**src/rtl/combo_lock_param.sv**
```systemverilog
// Parametrised keypad combination lock.
// Ten one-hot key lines enter BCD digits into a shifting entry register; a
// user-programmable code gates the unlock output. Failed entries are counted
// and lead to a timed lockout; an idle unlocked lock relocks on its own.
module combo_lock_param #(
    parameter int DIGITS         = 4,
    parameter int MAX_TRIES      = 3,
    parameter int LOCKOUT_CYCLES = 1000,
    parameter int RELOCK_CYCLES  = 5000
) (
    input  logic                             clk,
    input  logic                             hard_rst_n,
    input  logic [9:0]                       keypad,
    input  logic                             enter,
    input  logic                             clr,
    input  logic                             prog,
    output logic                             unlock,
    output logic                             incorrect,
    output logic                             locked_out,
    output logic [$clog2(MAX_TRIES+1)-1:0]   fail_count,
    output logic [$clog2(DIGITS+1)-1:0]      digit_count,
    output logic [4*DIGITS-1:0]              try_monitor,
    output logic [1:0]                       state_monitor
);

    localparam int CW   = 4 * DIGITS;
    localparam int FW   = $clog2(MAX_TRIES + 1);
    localparam int DW   = $clog2(DIGITS + 1);
    localparam int TMAX = (LOCKOUT_CYCLES > RELOCK_CYCLES) ? LOCKOUT_CYCLES : RELOCK_CYCLES;
    localparam int TW   = $clog2(TMAX + 1);

    typedef enum logic [1:0] {
        ST_LOCKED   = 2'b00,
        ST_UNLOCKED = 2'b01,
        ST_PROG     = 2'b10,
        ST_LOCKOUT  = 2'b11
    } state_t;

    state_t          state_reg, state_next;
    logic [CW-1:0]   pw_reg, pw_next;
    logic [CW-1:0]   try_reg, try_next;
    logic [DW-1:0]   digit_count_reg, digit_count_next;
    logic [FW-1:0]   fail_count_reg, fail_count_next;
    logic [TW-1:0]   timer_reg, timer_next;
    logic            unlock_reg, incorrect_reg, incorrect_next, locked_out_reg;

    // Input sample history for edge detection
    logic [9:0]      key_cur_reg, key_prev_reg;
    logic            enter_cur_reg, enter_prev_reg;
    logic            clr_cur_reg, clr_prev_reg;
    logic            prog_cur_reg, prog_prev_reg;

    logic            press_evt, enter_rise, clr_rise, prog_rise;
    logic            enter_evt, prog_evt, press_act;
    logic [3:0]      key_bcd;
    logic [3:0]      key_terms [10];
    logic [CW-1:0]   try_shift;
    logic [DW-1:0]   digit_inc;
    logic [FW-1:0]   fail_inc;
    logic [TW-1:0]   timer_inc;
    logic            entry_full;

    // A press is a single key appearing after an all-released sample, so held
    // keys and chords never register as digits.
    assign press_evt  = $onehot(key_cur_reg) && (key_prev_reg == 10'd0);
    assign enter_rise = enter_cur_reg & ~enter_prev_reg;
    assign clr_rise   = clr_cur_reg & ~clr_prev_reg;
    assign prog_rise  = prog_cur_reg & ~prog_prev_reg;

    // Same-cycle priority: clr beats enter beats prog beats a digit press
    assign enter_evt  = enter_rise & ~clr_rise;
    assign prog_evt   = prog_rise & ~clr_rise & ~enter_rise;
    assign press_act  = press_evt & ~clr_rise & ~enter_rise & ~prog_rise;

    // One-hot to BCD: each key line contributes its own index
    generate
        for (genvar gi = 0; gi < 10; gi++) begin : g_key_term
            assign key_terms[gi] = key_cur_reg[gi] ? 4'(gi) : 4'd0;
        end
    endgenerate

    // OR-reduce the per-key terms into the pressed digit
    always_comb begin
        key_bcd = 4'd0;
        for (int i = 0; i < 10; i++) begin
            key_bcd = key_bcd | key_terms[i];
        end
    end

    // New digit enters at the bottom; the oldest digit falls off the top
    generate
        if (DIGITS == 1) begin : g_shift_one
            assign try_shift = key_bcd;
        end else begin : g_shift_many
            assign try_shift = {try_reg[CW-5:0], key_bcd};
        end
    endgenerate

    assign entry_full = (digit_count_reg == DW'(DIGITS));
    assign digit_inc  = entry_full ? digit_count_reg : digit_count_reg + 1'b1;
    assign fail_inc   = fail_count_reg + 1'b1;
    assign timer_inc  = (timer_reg == TW'(TMAX)) ? timer_reg : timer_reg + 1'b1;

    // Next-state and datapath update for the lock FSM
    always_comb begin
        state_next       = state_reg;
        pw_next          = pw_reg;
        try_next         = try_reg;
        digit_count_next = digit_count_reg;
        fail_count_next  = fail_count_reg;
        timer_next       = '0;
        incorrect_next   = 1'b0;
        case (state_reg)
            ST_LOCKED: begin
                if (clr_rise) begin
                    try_next         = '0;
                    digit_count_next = '0;
                end else if (enter_evt) begin
                    if (entry_full && (try_reg == pw_reg)) begin
                        state_next      = ST_UNLOCKED;
                        fail_count_next = '0;
                    end else begin
                        incorrect_next   = 1'b1;
                        try_next         = '0;
                        digit_count_next = '0;
                        fail_count_next  = fail_inc;
                        if (fail_inc == FW'(MAX_TRIES)) begin
                            state_next = ST_LOCKOUT;
                        end
                    end
                end else if (press_act) begin
                    try_next         = try_shift;
                    digit_count_next = digit_inc;
                end
            end
            ST_UNLOCKED: begin
                // Any user activity restarts the idle timer
                if (clr_rise) begin
                    timer_next = '0;
                end else if (enter_evt) begin
                    state_next       = ST_LOCKED;
                    try_next         = '0;
                    digit_count_next = '0;
                end else if (prog_evt) begin
                    state_next       = ST_PROG;
                    try_next         = '0;
                    digit_count_next = '0;
                end else if (press_evt) begin
                    timer_next = '0;
                end else if ((RELOCK_CYCLES != 0) && (timer_reg == TW'(RELOCK_CYCLES - 1))) begin
                    state_next       = ST_LOCKED;
                    try_next         = '0;
                    digit_count_next = '0;
                end else begin
                    timer_next = timer_inc;
                end
            end
            ST_PROG: begin
                // The old code remains in force until a full entry is committed
                if (clr_rise) begin
                    try_next         = '0;
                    digit_count_next = '0;
                end else if (enter_evt) begin
                    if (entry_full) begin
                        pw_next          = try_reg;
                        state_next       = ST_LOCKED;
                        try_next         = '0;
                        digit_count_next = '0;
                    end
                end else if (press_act) begin
                    try_next         = try_shift;
                    digit_count_next = digit_inc;
                end
            end
            ST_LOCKOUT: begin
                if (timer_reg == TW'(LOCKOUT_CYCLES - 1)) begin
                    state_next       = ST_LOCKED;
                    fail_count_next  = '0;
                    try_next         = '0;
                    digit_count_next = '0;
                end else begin
                    timer_next = timer_inc;
                end
            end
            default: begin
                state_next = ST_LOCKED;
            end
        endcase
    end

    // State, datapath, input history and registered outputs
    always_ff @(posedge clk or negedge hard_rst_n) begin
        if (!hard_rst_n) begin
            state_reg       <= ST_LOCKED;
            pw_reg          <= '0;
            try_reg         <= '0;
            digit_count_reg <= '0;
            fail_count_reg  <= '0;
            timer_reg       <= '0;
            key_cur_reg     <= '0;
            key_prev_reg    <= '0;
            enter_cur_reg   <= 1'b0;
            enter_prev_reg  <= 1'b0;
            clr_cur_reg     <= 1'b0;
            clr_prev_reg    <= 1'b0;
            prog_cur_reg    <= 1'b0;
            prog_prev_reg   <= 1'b0;
            unlock_reg      <= 1'b0;
            incorrect_reg   <= 1'b0;
            locked_out_reg  <= 1'b0;
        end else begin
            state_reg       <= state_next;
            pw_reg          <= pw_next;
            try_reg         <= try_next;
            digit_count_reg <= digit_count_next;
            fail_count_reg  <= fail_count_next;
            timer_reg       <= timer_next;
            key_cur_reg     <= keypad;
            key_prev_reg    <= key_cur_reg;
            enter_cur_reg   <= enter;
            enter_prev_reg  <= enter_cur_reg;
            clr_cur_reg     <= clr;
            clr_prev_reg    <= clr_cur_reg;
            prog_cur_reg    <= prog;
            prog_prev_reg   <= prog_cur_reg;
            unlock_reg      <= (state_next == ST_UNLOCKED) || (state_next == ST_PROG);
            incorrect_reg   <= incorrect_next;
            locked_out_reg  <= (state_next == ST_LOCKOUT);
        end
    end

    assign unlock        = unlock_reg;
    assign incorrect     = incorrect_reg;
    assign locked_out    = locked_out_reg;
    assign fail_count    = fail_count_reg;
    assign digit_count   = digit_count_reg;
    assign try_monitor   = try_reg;
    assign state_monitor = state_reg;

endmodule
```
**config.mk**
```make
export PLATFORM = asap7
export DESIGN_NAME = combo_lock_param
export DESIGN_NICKNAME = d
export VERILOG_FILES = /design/src/rtl/combo_lock_param.sv
export SDC_FILE = /design/constraint.sdc
export NUM_CORES = 1
export LEC_CHECK = 0
export BUFFER_PORTS_ARGS = -buffer_cell BUFx4_ASAP7_75t_R
export CORE_MARGIN = 1.5
export CORE_UTILIZATION = 45
export CORNER = WC
export CTS_BUF_LIST = BUFx8_ASAP7_75t_R BUFx16f_ASAP7_75t_R
export DETAILED_ROUTE_END_ITERATION = 16
export GPL_TIMING_DRIVEN = 1
export PLACE_DENSITY = 0.74
export SKIP_CTS_REPAIR_TIMING = 1
export SLEW_MARGIN = 20
export SYNTH_ARGS = -nofsm -noshare
export SYNTH_HDL_FRONTEND = slang
export SYNTH_SLANG_ARGS = --single-unit
```
**constraint.sdc**
```tcl
# times in ps, capacitances in fF
create_clock -name clk -period 1100 [get_ports clk]
set_input_delay 165 -clock clk [delete_from_list [all_inputs] [get_ports clk]]
set_output_delay 165 -clock clk [all_outputs]
set_load 0.5 [all_outputs]
```
==> results.py, run 1 <==
metrics = {
    "timing": {
        "skew_ps": 4.591,
        "fin_crit_ps": 677.3,
        "max_slew.worst_pin.slew_ps": 215.5,
        "fin_crit_sh_pct": 61.57,
        "slew_viol_final": 0,
        "finalHoldViolCount": 0,
        "relSlewSlack_pct": 32.64,
        "setup_violations": 0,
        "tns_ps": 0,
        "max_clock_freq_mhz": 1476,
        "rsz0062_at_grt": "no",
    },
    "worst_setup_path": {
        "worst-path-stages": 8,
        "worstSetupStartpointType": "flip-flop",
        "rr_worst_depth": 8,
        "r2r_start": "timer_reg[1]",
        "critPathTopFamily": "compound AO/OA/AOI/OAI gates",
        "cp.required_ps": 1147,
        "r2r-end": "digit_count[1]",
        "crit_type": "reg -> reg",
        "crit_buf_inv": 1,
        "cpMostUsedCell": "OR3x1",
        "arrival_ps": 724,
        "cp-end-kind": "flip-flop",
        "rrSetupSlack_ps": 423,
        "crit_fanout": 21,
        "worst_path_largest_cell_delay_ps": 113,
        "critPathLaunch": "timer_reg[1]",
        "crit_path_cell_trace": "OR3x1 -> OR5x1 -> OA211x2 -> AO21x1 -> OR3x1 -> AO211x2 -> INVx2 -> AO32x1",
        "slowest_stage": "DFFASRHQNx1",
    },
    "floorplan": {
        "core_area_um2": 124.3,
        "fp.dieW_um": 14.26,
        "dieArea_um2": 203.3,
        "die_y_um": 14.26,
        "rows": 41,
        "io_pins": 41,
        "start_util_pct": 45.87,
    },
    "min_path": {
        "whs_endpoint": "prog_prev_reg",
        "min_path_cells": 1,
        "hold_path_class": "reg -> reg",
        "hp-start": "prog_cur_reg",
    },
    "clock_tree": {
        "clock-root-buffer": "BUFx8",
        "h-tree-depth": 3,
        "clockBufferDepth": 2,
        "clock_sinks": 81,
        "cts_buffers": 9,
        "path_clk_slew_ps": 24,
        "worstSkewPairLatency_ps": 77,
        "cts_tree": "built",
    },
    "routing": {
        "drt.antenna.violating_nets": 0,
        "postRouteWirelength_um": 948,
        "via_count": 3574,
        "wl_per_cell_um": 1.666,
        "vias_per_cell": 6.281,
        "drtPass1Iterations": 3,
        "drc_errors": 0,
        "drt_iter0_markers": 81,
    },
    "job": {
        "drv_cap": 0,
    },
    "pwr": {
        "pwr-share-seq_pct": 38.8,
        "p_sw_share_pct": 33.62,
        "p_sw_uw": 78.49,
        "leakage_uw": 0.6868,
        "p_int_uw": 154.3,
        "powerDensity_nw_per_um2": 3413,
        "peakVddDrop_uv": 2148,
        "comb_power_share_pct": 40.2,
        "p_clk_share_pct": 21.0,
    },
    "placed_design": {
        "place.port_buffers": 40,
        "gp_congestion": 0.5205,
        "dp.cells": 551,
        "post-dp-hpwl_um": 710.4,
    },
    "finish": {
        "instances_no_fill": 569,
        "area_growth_pct": 19.91,
        "fill_cells": 633,
        "layout.nets": 497,
        "n_antenna_cell": 0,
        "post_route_cells_drive_above_1_share_pct": 26.69,
        "layout_common_cells": "DFFASRHQNx1 (81), TIEHIx1 (81), INVx1 (49)",
    },
    "yosys": {
        "netlist-cell-type-count": 32,
        "yosysSeqAreaShare_pct": 53.83,
        "syn_inst": 362,
        "ys_warn_count": 1,
        "syn_avg_cell_area_um2": 0.1576,
        "ys_seq_elements": 81,
        "synth_area_um2": 57.04,
    },
    "global_routing": {
        "grt_pass1_vias": 3424,
        "grt_overflow_total": 0,
        "grt_pass1_wl_um": 1607,
        "grt_max_degree": 48,
        "grt_util_all_layers_pct": 5.942,
    },
    "outcome": {
        "status": "finished clean",
    },
}
==> synth_stat cells <==
| library cell | count | area share [%] |
|---|---|---|
| AND2x2 | 11 | 1.7 |
| AND3x1 | 23 | 3.5 |
| AND4x1 | 6 | 1.1 |
| AND5x1 | 2 | 0.41 |
| AO211x2 | 1 | 0.41 |
| AO21x1 | 10 | 1.5 |
| AO31x2 | 1 | 0.41 |
| AO32x1 | 4 | 0.82 |
| AOI211x1 | 1 | 0.31 |
| AOI21x1 | 1 | 0.20 |
| BUFx2 | 11 | 1.4 |
| BUFx3 | 2 | 0.31 |
| BUFx6f | 2 | 0.51 |
| DFFASRHQNx1 | 81 | 54 |
| INVx1 | 48 | 3.7 |
| INVx2 | 1 | 0.10 |
| NAND2x1 | 34 | 5.2 |
| NAND3x1 | 1 | 0.28 |
| NOR2x1 | 6 | 0.92 |
| OA211x2 | 4 | 0.82 |
| OA21x2 | 18 | 3.2 |
| OA22x2 | 2 | 0.51 |
| OA31x2 | 1 | 0.38 |
| OAI21x1 | 19 | 3.9 |
| OAI22x1 | 1 | 0.26 |
| OR2x2 | 7 | 1.1 |
| OR3x1 | 30 | 4.6 |
| OR4x1 | 5 | 0.89 |
| OR5x1 | 3 | 0.61 |
| TIEHIx1 | 1 | 0.077 |
| XNOR2x2 | 22 | 6.2 |
| XOR2x2 | 3 | 0.84 |
==> worst max path at each step <==
stage               slack (ps)              end
floorplan                  492  try_monitor[10]
global placement           441   digit_count[2]
detailed placement         430   digit_count[1]
CTS                        428   digit_count[1]
global route               404   digit_count[1]
finish                     423   digit_count[1]
==> per-layer routing <==
layer  global-route usage, %  part of all wire [%]  wire (µm)
M2                     12.86                    38        358
M5                     1.672                   2.5         24
M4                     2.548                   7.8         74
M3                     12.01                    52        491
M6                         0                     0          0
M7                         0                     0          0
==> layout make-up <==
type	count	area, µm²	area share, %
clock buffers	10	1.750	2.558
clock inverters	6	0.4082	0.5969
inverters	49	2.158	3.155
multi-input cells	216	22.86	33.43
flip-flops and latches	81	30.71	44.89
well taps	82	2.391	3.496
tie cells	81	3.543	5.180
repair buffers	44	4.578	6.694
==> power groups by stage <==
stage	Clock, µW	Sequential (µW)	Combinational (µW)
2_1_floorplan	0	89.0	75.4
6_report	49.1	90.5	93.8
3_3_place_gp	0	91.3	92.8
4_1_cts	50.0	90.5	94.3
3_5_place_dp	0	91.7	93.9
5_1_grt	52.6	91.9	99.1
==> stage by stage <==
step / hold slack [ps] / cell area (µm²) / power, µW / setup WS (ps) / utilization [%]
final: 73.85 / 68.39 / 233.5 / 422.7 / 55.01
after global routing: 78.33 / 68.39 / 243.5 / 404.1 / 55.01
after CTS: 73.92 / 68.04 / 234.8 / 427.6 / 54.73
after detailed placement: 76.51 / 65.89 / 185.6 / 429.7 / 52.99
after global placement: 73.85 / 65.89 / 184.1 / 441.2 / 52.99
after floorplan: 72.47 / 60.54 / 164.3 / 492.3 / -
==> cell families after synthesis <==
| group | Yosys count | synth area share (%) |
|---|---|---|
| AND/OR/NAND/NOR | 128 | 20.30 |
| flip-flops | 81 | 53.83 |
| buffers and inverters | 64 | 6.007 |
| AO/OA/AOI/OAI | 63 | 12.76 |
| XOR/XNOR | 25 | 7.030 |
| other | 1 | 0.07669 |
(Power assumes the default switching activity.)
==> inputs of run 2 (changes only) <==
==> constraint.sdc (replaced) <==
# times in ps, capacitances in fF
create_clock -name clk -period 650 [get_ports clk]
set_input_delay 97.5 -clock clk [delete_from_list [all_inputs] [get_ports clk]]
set_output_delay 97.5 -clock clk [all_outputs]
set_load 0.5 [all_outputs]
==> run 2 against run 1 <==
  * Setup slack lost 390 ps
  * Hold slack lost 48 ps
  * First-iteration DRC count grew 15%
  * Final cell count grew 0.88%
  * Total power grew 73%
  * Combinational power grew 74%
  * Cell area grew 1.3%
  * Sequential power grew 69%
  * Clock power grew 79%
  * Critical path type unchanged
  * Highest routed layer unchanged
==> results.py, run 2 (same netlist as run 1, synthesis figures left out) <==
metrics = {
    "clock_tree": {
        "path_clk_slew_ps": 23,
        "clock-root-buffer": "BUFx8",
        "cts_tree": "built",
        "clockBufferDepth": 2,
        "clock_sinks": 81,
        "h-tree-depth": 3,
        "cts_buffers": 9,
        "worstSkewPairLatency_ps": 77,
    },
    "worst_setup_path": {
        "cp-end-kind": "flip-flop",
        "arrival_ps": 680,
        "rr_worst_depth": 9,
        "cp.required_ps": 717,
        "crit_fanout": 21,
        "worstSetupStartpointType": "flip-flop",
        "crit_type": "reg -> reg",
        "rrSetupSlack_ps": 37,
    },
    "global_routing": {
        "grt_pass1_wl_um": 1590,
        "grt_util_all_layers_pct": 5.915,
        "grt_pass1_vias": 3460,
        "grt_max_degree": 68,
        "grt_overflow_total": 0,
    },
    "finish": {
        "layout.nets": 503,
        "multi_input_area_um2": 22.86,
        "regArea_um2": 30.71,
        "layout_common_cells": "DFFASRHQNx1 (81), TIEHIx1 (81), INVx1 (49)",
        "post_route_cells_drive_above_1_share_pct": 27.44,
        "fill_cells": 627,
        "final_util_pct": 55.72,
        "area_growth_pct": 21.47,
        "n_antenna_cell": 0,
    },
    "placed_design": {
        "post-dp-hpwl_um": 713.6,
        "place.port_buffers": 40,
        "gp_congestion": 0.5177,
    },
    "floorplan": {
        "start_util_pct": 45.87,
        "core_area_um2": 124.3,
        "dieArea_um2": 203.3,
        "rows": 41,
        "die_y_um": 14.26,
        "fp.dieW_um": 14.26,
        "io_pins": 41,
    },
    "job": {
        "drv_cap": 0,
    },
    "timing": {
        "relSlewSlack_pct": 46.73,
        "max_slew.worst_pin.slew_ps": 170.5,
        "tns_ps": 0,
        "fin_crit_ps": 613.5,
        "finalHoldViolCount": 0,
        "rsz0062_at_grt": "no",
        "fin_crit_sh_pct": 94.38,
        "hold_ws_ps": 26.09,
        "skew_ps": 4.597,
        "setup_violations": 0,
        "max_clock_freq_mhz": 1630,
        "slew_viol_final": 0,
    },
    "routing": {
        "via_count": 3605,
        "postRouteWirelength_um": 955,
        "drt_iter0_markers": 93,
        "drtPass1Iterations": 4,
        "drc_errors": 0,
        "wl_per_cell_um": 1.664,
        "route.m4.wl_um": 74,
        "vias_per_cell": 6.280,
        "drt-m2-wl_um": 357,
        "dr_wl_m3_um": 490,
        "drt.antenna.violating_nets": 0,
    },
    "outcome": {
        "status": "finished clean",
    },
    "pwr": {
        "leakage_uw": 0.7051,
        "powerDensity_nw_per_um2": 5818,
        "peakVddDrop_uv": 3727,
    },
    "min_path": {
        "hold_path_class": "in -> async",
    },
}
==> run 2: cell types whose count changed in the layout (fill, tap and decap cells not counted), sizes merged <==
cell / delta
BUF: +8
INV: -3
==> run 2: worst paths after layout <==
path,from,endpoint
setup / recovery,timer_reg[2],try_monitor[4]
hold / removal,hard_rst_n,pw_reg[11]
setup reg to reg,timer_reg[2],try_monitor[4]
hold reg to reg,enter_cur_reg,enter_prev_reg
max in group asynchronous,hard_rst_n,key_prev_reg[2]
min in group clk,keypad[8],key_cur_reg[8]
==> run 2: final cells by class <==
type / instances / area share, %
Tap cell: 82 / 3.451
Clock inverter: 3 / 0.2736
Sequential cell: 81 / 44.32
Clock buffer: 12 / 3.030
Tie cell: 81 / 5.114
Timing Repair Buffer: 50 / 7.702
Inverter: 49 / 3.114
Multi-Input combinational cell: 216 / 33.00
==> run 2: worst max-delay path, cell delays in order (launching register included) <==
cell and delay [ps]:
DFFASRHQNx1 109, OR3x1 72, OR5x1 86, OA211x2 62
AO21x1 41, OR3x1 45, AO211x2 73, INVx2 30
BUFx3 56, OAI21x1 23
==> run 2: metrics by stage <==
| step | power, µW | cell area, µm² | cells | worst slack, ps |
|---|---|---|---|---|
| after floorplan | 277.7 | 60.54 | 442 | 42.32 |
| after global placement | 314.3 | 66.35 | 557 | 47.06 |
| after detailed placement | 316.9 | 66.35 | 557 | 37.76 |
| after CTS | 405.0 | 68.64 | 572 | 36.67 |
| after global routing | 419.8 | 69.28 | 574 | 19.76 |
| final | 403.1 | 69.28 | 574 | 36.54 |
==> run 2: routing by layer <==
metal  GRT usage (%)  up-vias  part of all wire (%)
M7                 0        -                     0
M6                 0        0                     0
M5             2.557        0                   3.5
M4             2.187       40                   7.7
M3             11.86      176                    51
M2             12.44     2022                    37
M1                 -     1367                     -
==> run 2: where the power goes <==
part / switching [µW] / internal [µW] / total [µW]
sequential: 26.8 / 126 / 153
clock: 37.8 / 50.0 / 87.8
combinational: 67.2 / 95.0 / 163
==> inputs of run 3 (changes only) <==
--- a/config.mk
+++ b/config.mk
@@ -5,7 +5,7 @@
 export SDC_FILE = /design/constraint.sdc
 export NUM_CORES = 1
 export LEC_CHECK = 0
-export BUFFER_PORTS_ARGS = -buffer_cell BUFx4_ASAP7_75t_R
+export BUFFER_PORTS_ARGS = -buffer_cell BUFx2_ASAP7_75t_R
 export CORE_MARGIN = 1.5
 export CORE_UTILIZATION = 45
 export CORNER = WC
==> constraint.sdc (replaced) <==
# times in ps, capacitances in fF
create_clock -name clk -period 634 [get_ports clk]
set_input_delay 95.1 -clock clk [delete_from_list [all_inputs] [get_ports clk]]
set_output_delay 95.1 -clock clk [all_outputs]
set_load 0.5 [all_outputs]
==> run 3 against run 2 <==
  * Combinational power shrank 3%
  * Largest cell class unchanged
  * Global-route usage is 0.099 points lower
  * Utilization down 0.95 points
  * Largest power group unchanged
  * Highest routed layer unchanged
==> results.py, run 3 (same netlist as run 1, synthesis figures left out) <==
metrics = {
    "outcome": {
        "status": "finished clean",
    },
    "routing": {
        "drc_errors": 0,
        "drt_iter0_markers": 85,
        "postRouteWirelength_um": 938,
        "vias_per_cell": 6.215,
        "wl_per_cell_um": 1.623,
        "via_count": 3592,
        "drtPass1Iterations": 2,
        "drt.antenna.violating_nets": 0,
    },
    "worst_setup_path": {
        "arrival_ps": 632,
        "critPathTopFamily": "compound AO/OA/AOI/OAI gates",
        "crit_type": "reg -> reg",
        "crit_path_cell_trace": "XNOR2x2 -> OR3x1 -> AO32x1 -> XOR2x2 -> OA31x2 -> AO211x2 -> INVx2 -> BUFx2 -> OAI21x1",
        "crit_buf_inv": 2,
        "cp.required_ps": 677,
        "slowest_stage": "DFFASRHQNx1",
        "crit_fanout": 12,
        "worst_path_largest_cell_delay_ps": 104,
        "worstSetupStartpointType": "flip-flop",
        "cp-end-kind": "flip-flop",
    },
    "placed_design": {
        "gp_congestion": 0.5217,
        "place.port_buffers": 40,
        "post-dp-hpwl_um": 713.9,
        "dp.cells": 560,
        "dpl_worst_slack_ps": 47.35,
    },
    "finish": {
        "layout_common_cells": "DFFASRHQNx1 (81), TIEHIx1 (81), INVx1 (51)",
        "instances_no_fill": 578,
        "area_growth_pct": 19.40,
        "layout.nets": 506,
        "post_route_cells_drive_above_1_share_pct": 27.62,
        "n_antenna_cell": 0,
        "final_util_pct": 54.77,
    },
    "timing": {
        "tns_ps": 0,
        "fin_crit_ps": 589.4,
        "finalHoldViolCount": 0,
        "slew_viol_final": 0,
        "relSlewSlack_pct": 33.27,
        "fin_crit_sh_pct": 92.97,
        "max_clock_freq_mhz": 1697,
        "skew_ps": 4.693,
        "setup_violations": 0,
        "rsz0062_at_grt": "no",
        "setup_ws_ps": 44.56,
        "max_slew.worst_pin.slew_ps": 213.5,
    },
    "global_routing": {
        "grt_overflow_total": 0,
        "grt_pass1_vias": 3341,
        "grt_max_degree": 53,
        "grt_util_all_layers_pct": 5.817,
        "grt_pass1_wl_um": 1576,
    },
    "min_path": {
        "hold_path_class": "in -> async",
    },
    "floorplan": {
        "dieArea_um2": 203.3,
        "die_y_um": 14.26,
        "fp.dieW_um": 14.26,
        "core_area_um2": 124.3,
        "start_util_pct": 45.87,
        "rows": 41,
        "io_pins": 41,
    },
    "pwr": {
        "leakage_uw": 0.6572,
        "peakVddDrop_uv": 3372,
        "power_uw": 396.8,
        "powerDensity_nw_per_um2": 5827,
    },
    "clock_tree": {
        "worstSkewPairLatency_ps": 77,
        "cts_tree": "built",
        "clockBufferDepth": 2,
        "path_clk_slew_ps": 23,
        "clock-root-buffer": "BUFx8",
        "clock_sinks": 81,
        "h-tree-depth": 3,
        "cts_buffers": 9,
    },
    "job": {
        "drv_cap": 0,
    },
}
run 3: final timing paths:
check | to | slack [ps] | start | cells after the start
worst min-delay path | pw_reg[11] | 12 | hard_rst_n | 1
max in group asynchronous | timer_reg[1] | 511 | hard_rst_n | 3
worst min register to register | prog_prev_reg | 72 | prog_cur_reg | 1
worst max-delay path | try_monitor[5] | 45 | key_cur_reg[1] | 9
min in group clk | key_cur_reg[9] | 18 | keypad[9] | 1
worst max register to register | try_monitor[5] | 45 | key_cur_reg[1] | 9
run 3: where the power goes:
| part | internal, µW | switching, µW |
|---|---|---|
| Sequential | 129 | 27.0 |
| Clock | 43.6 | 39.1 |
| Combinational | 89.1 | 68.6 |
| Total | 261 | 135 |
run 3: worst reg2reg max path: cells and delay by family, from the launching register on:
kind	cells	stage delay, ps
AND/OR/NAND/NOR	1	47
flip-flops	1	104
XOR/XNOR	2	134
AO/OA/AOI/OAI	4	184
buffers and inverters	2	87
run 3: final cells by class:
class	count	area (µm²)
inverter	49	2.158
timing repair buffer	53	4.374
tap	82	2.391
clock buffer	10	1.750
tie	81	3.543
fill	662	56.24
clock inverter	6	0.3208
multi-input combinational	216	22.86
sequential	81	30.71
run 3: per-stage QoR:
stage / hold slack, ps / cell area (µm²)
after floorplan: 66.85 / 60.54
after global placement: 73.98 / 65.51
after detailed placement: 75.82 / 65.51
after CTS: 15.92 / 67.58
after global routing: 7.026 / 68.10
final: 12.10 / 68.10
run 3: layer usage:
metal  vias up  track usage [%]  routed length, µm
M7           -                0                  0
M6           0                0                  0
M5           0            2.380                 29
M4          32            2.092                 71
M3         152            11.16                474
M2        2034            13.02                363
M1        1374                -                  -
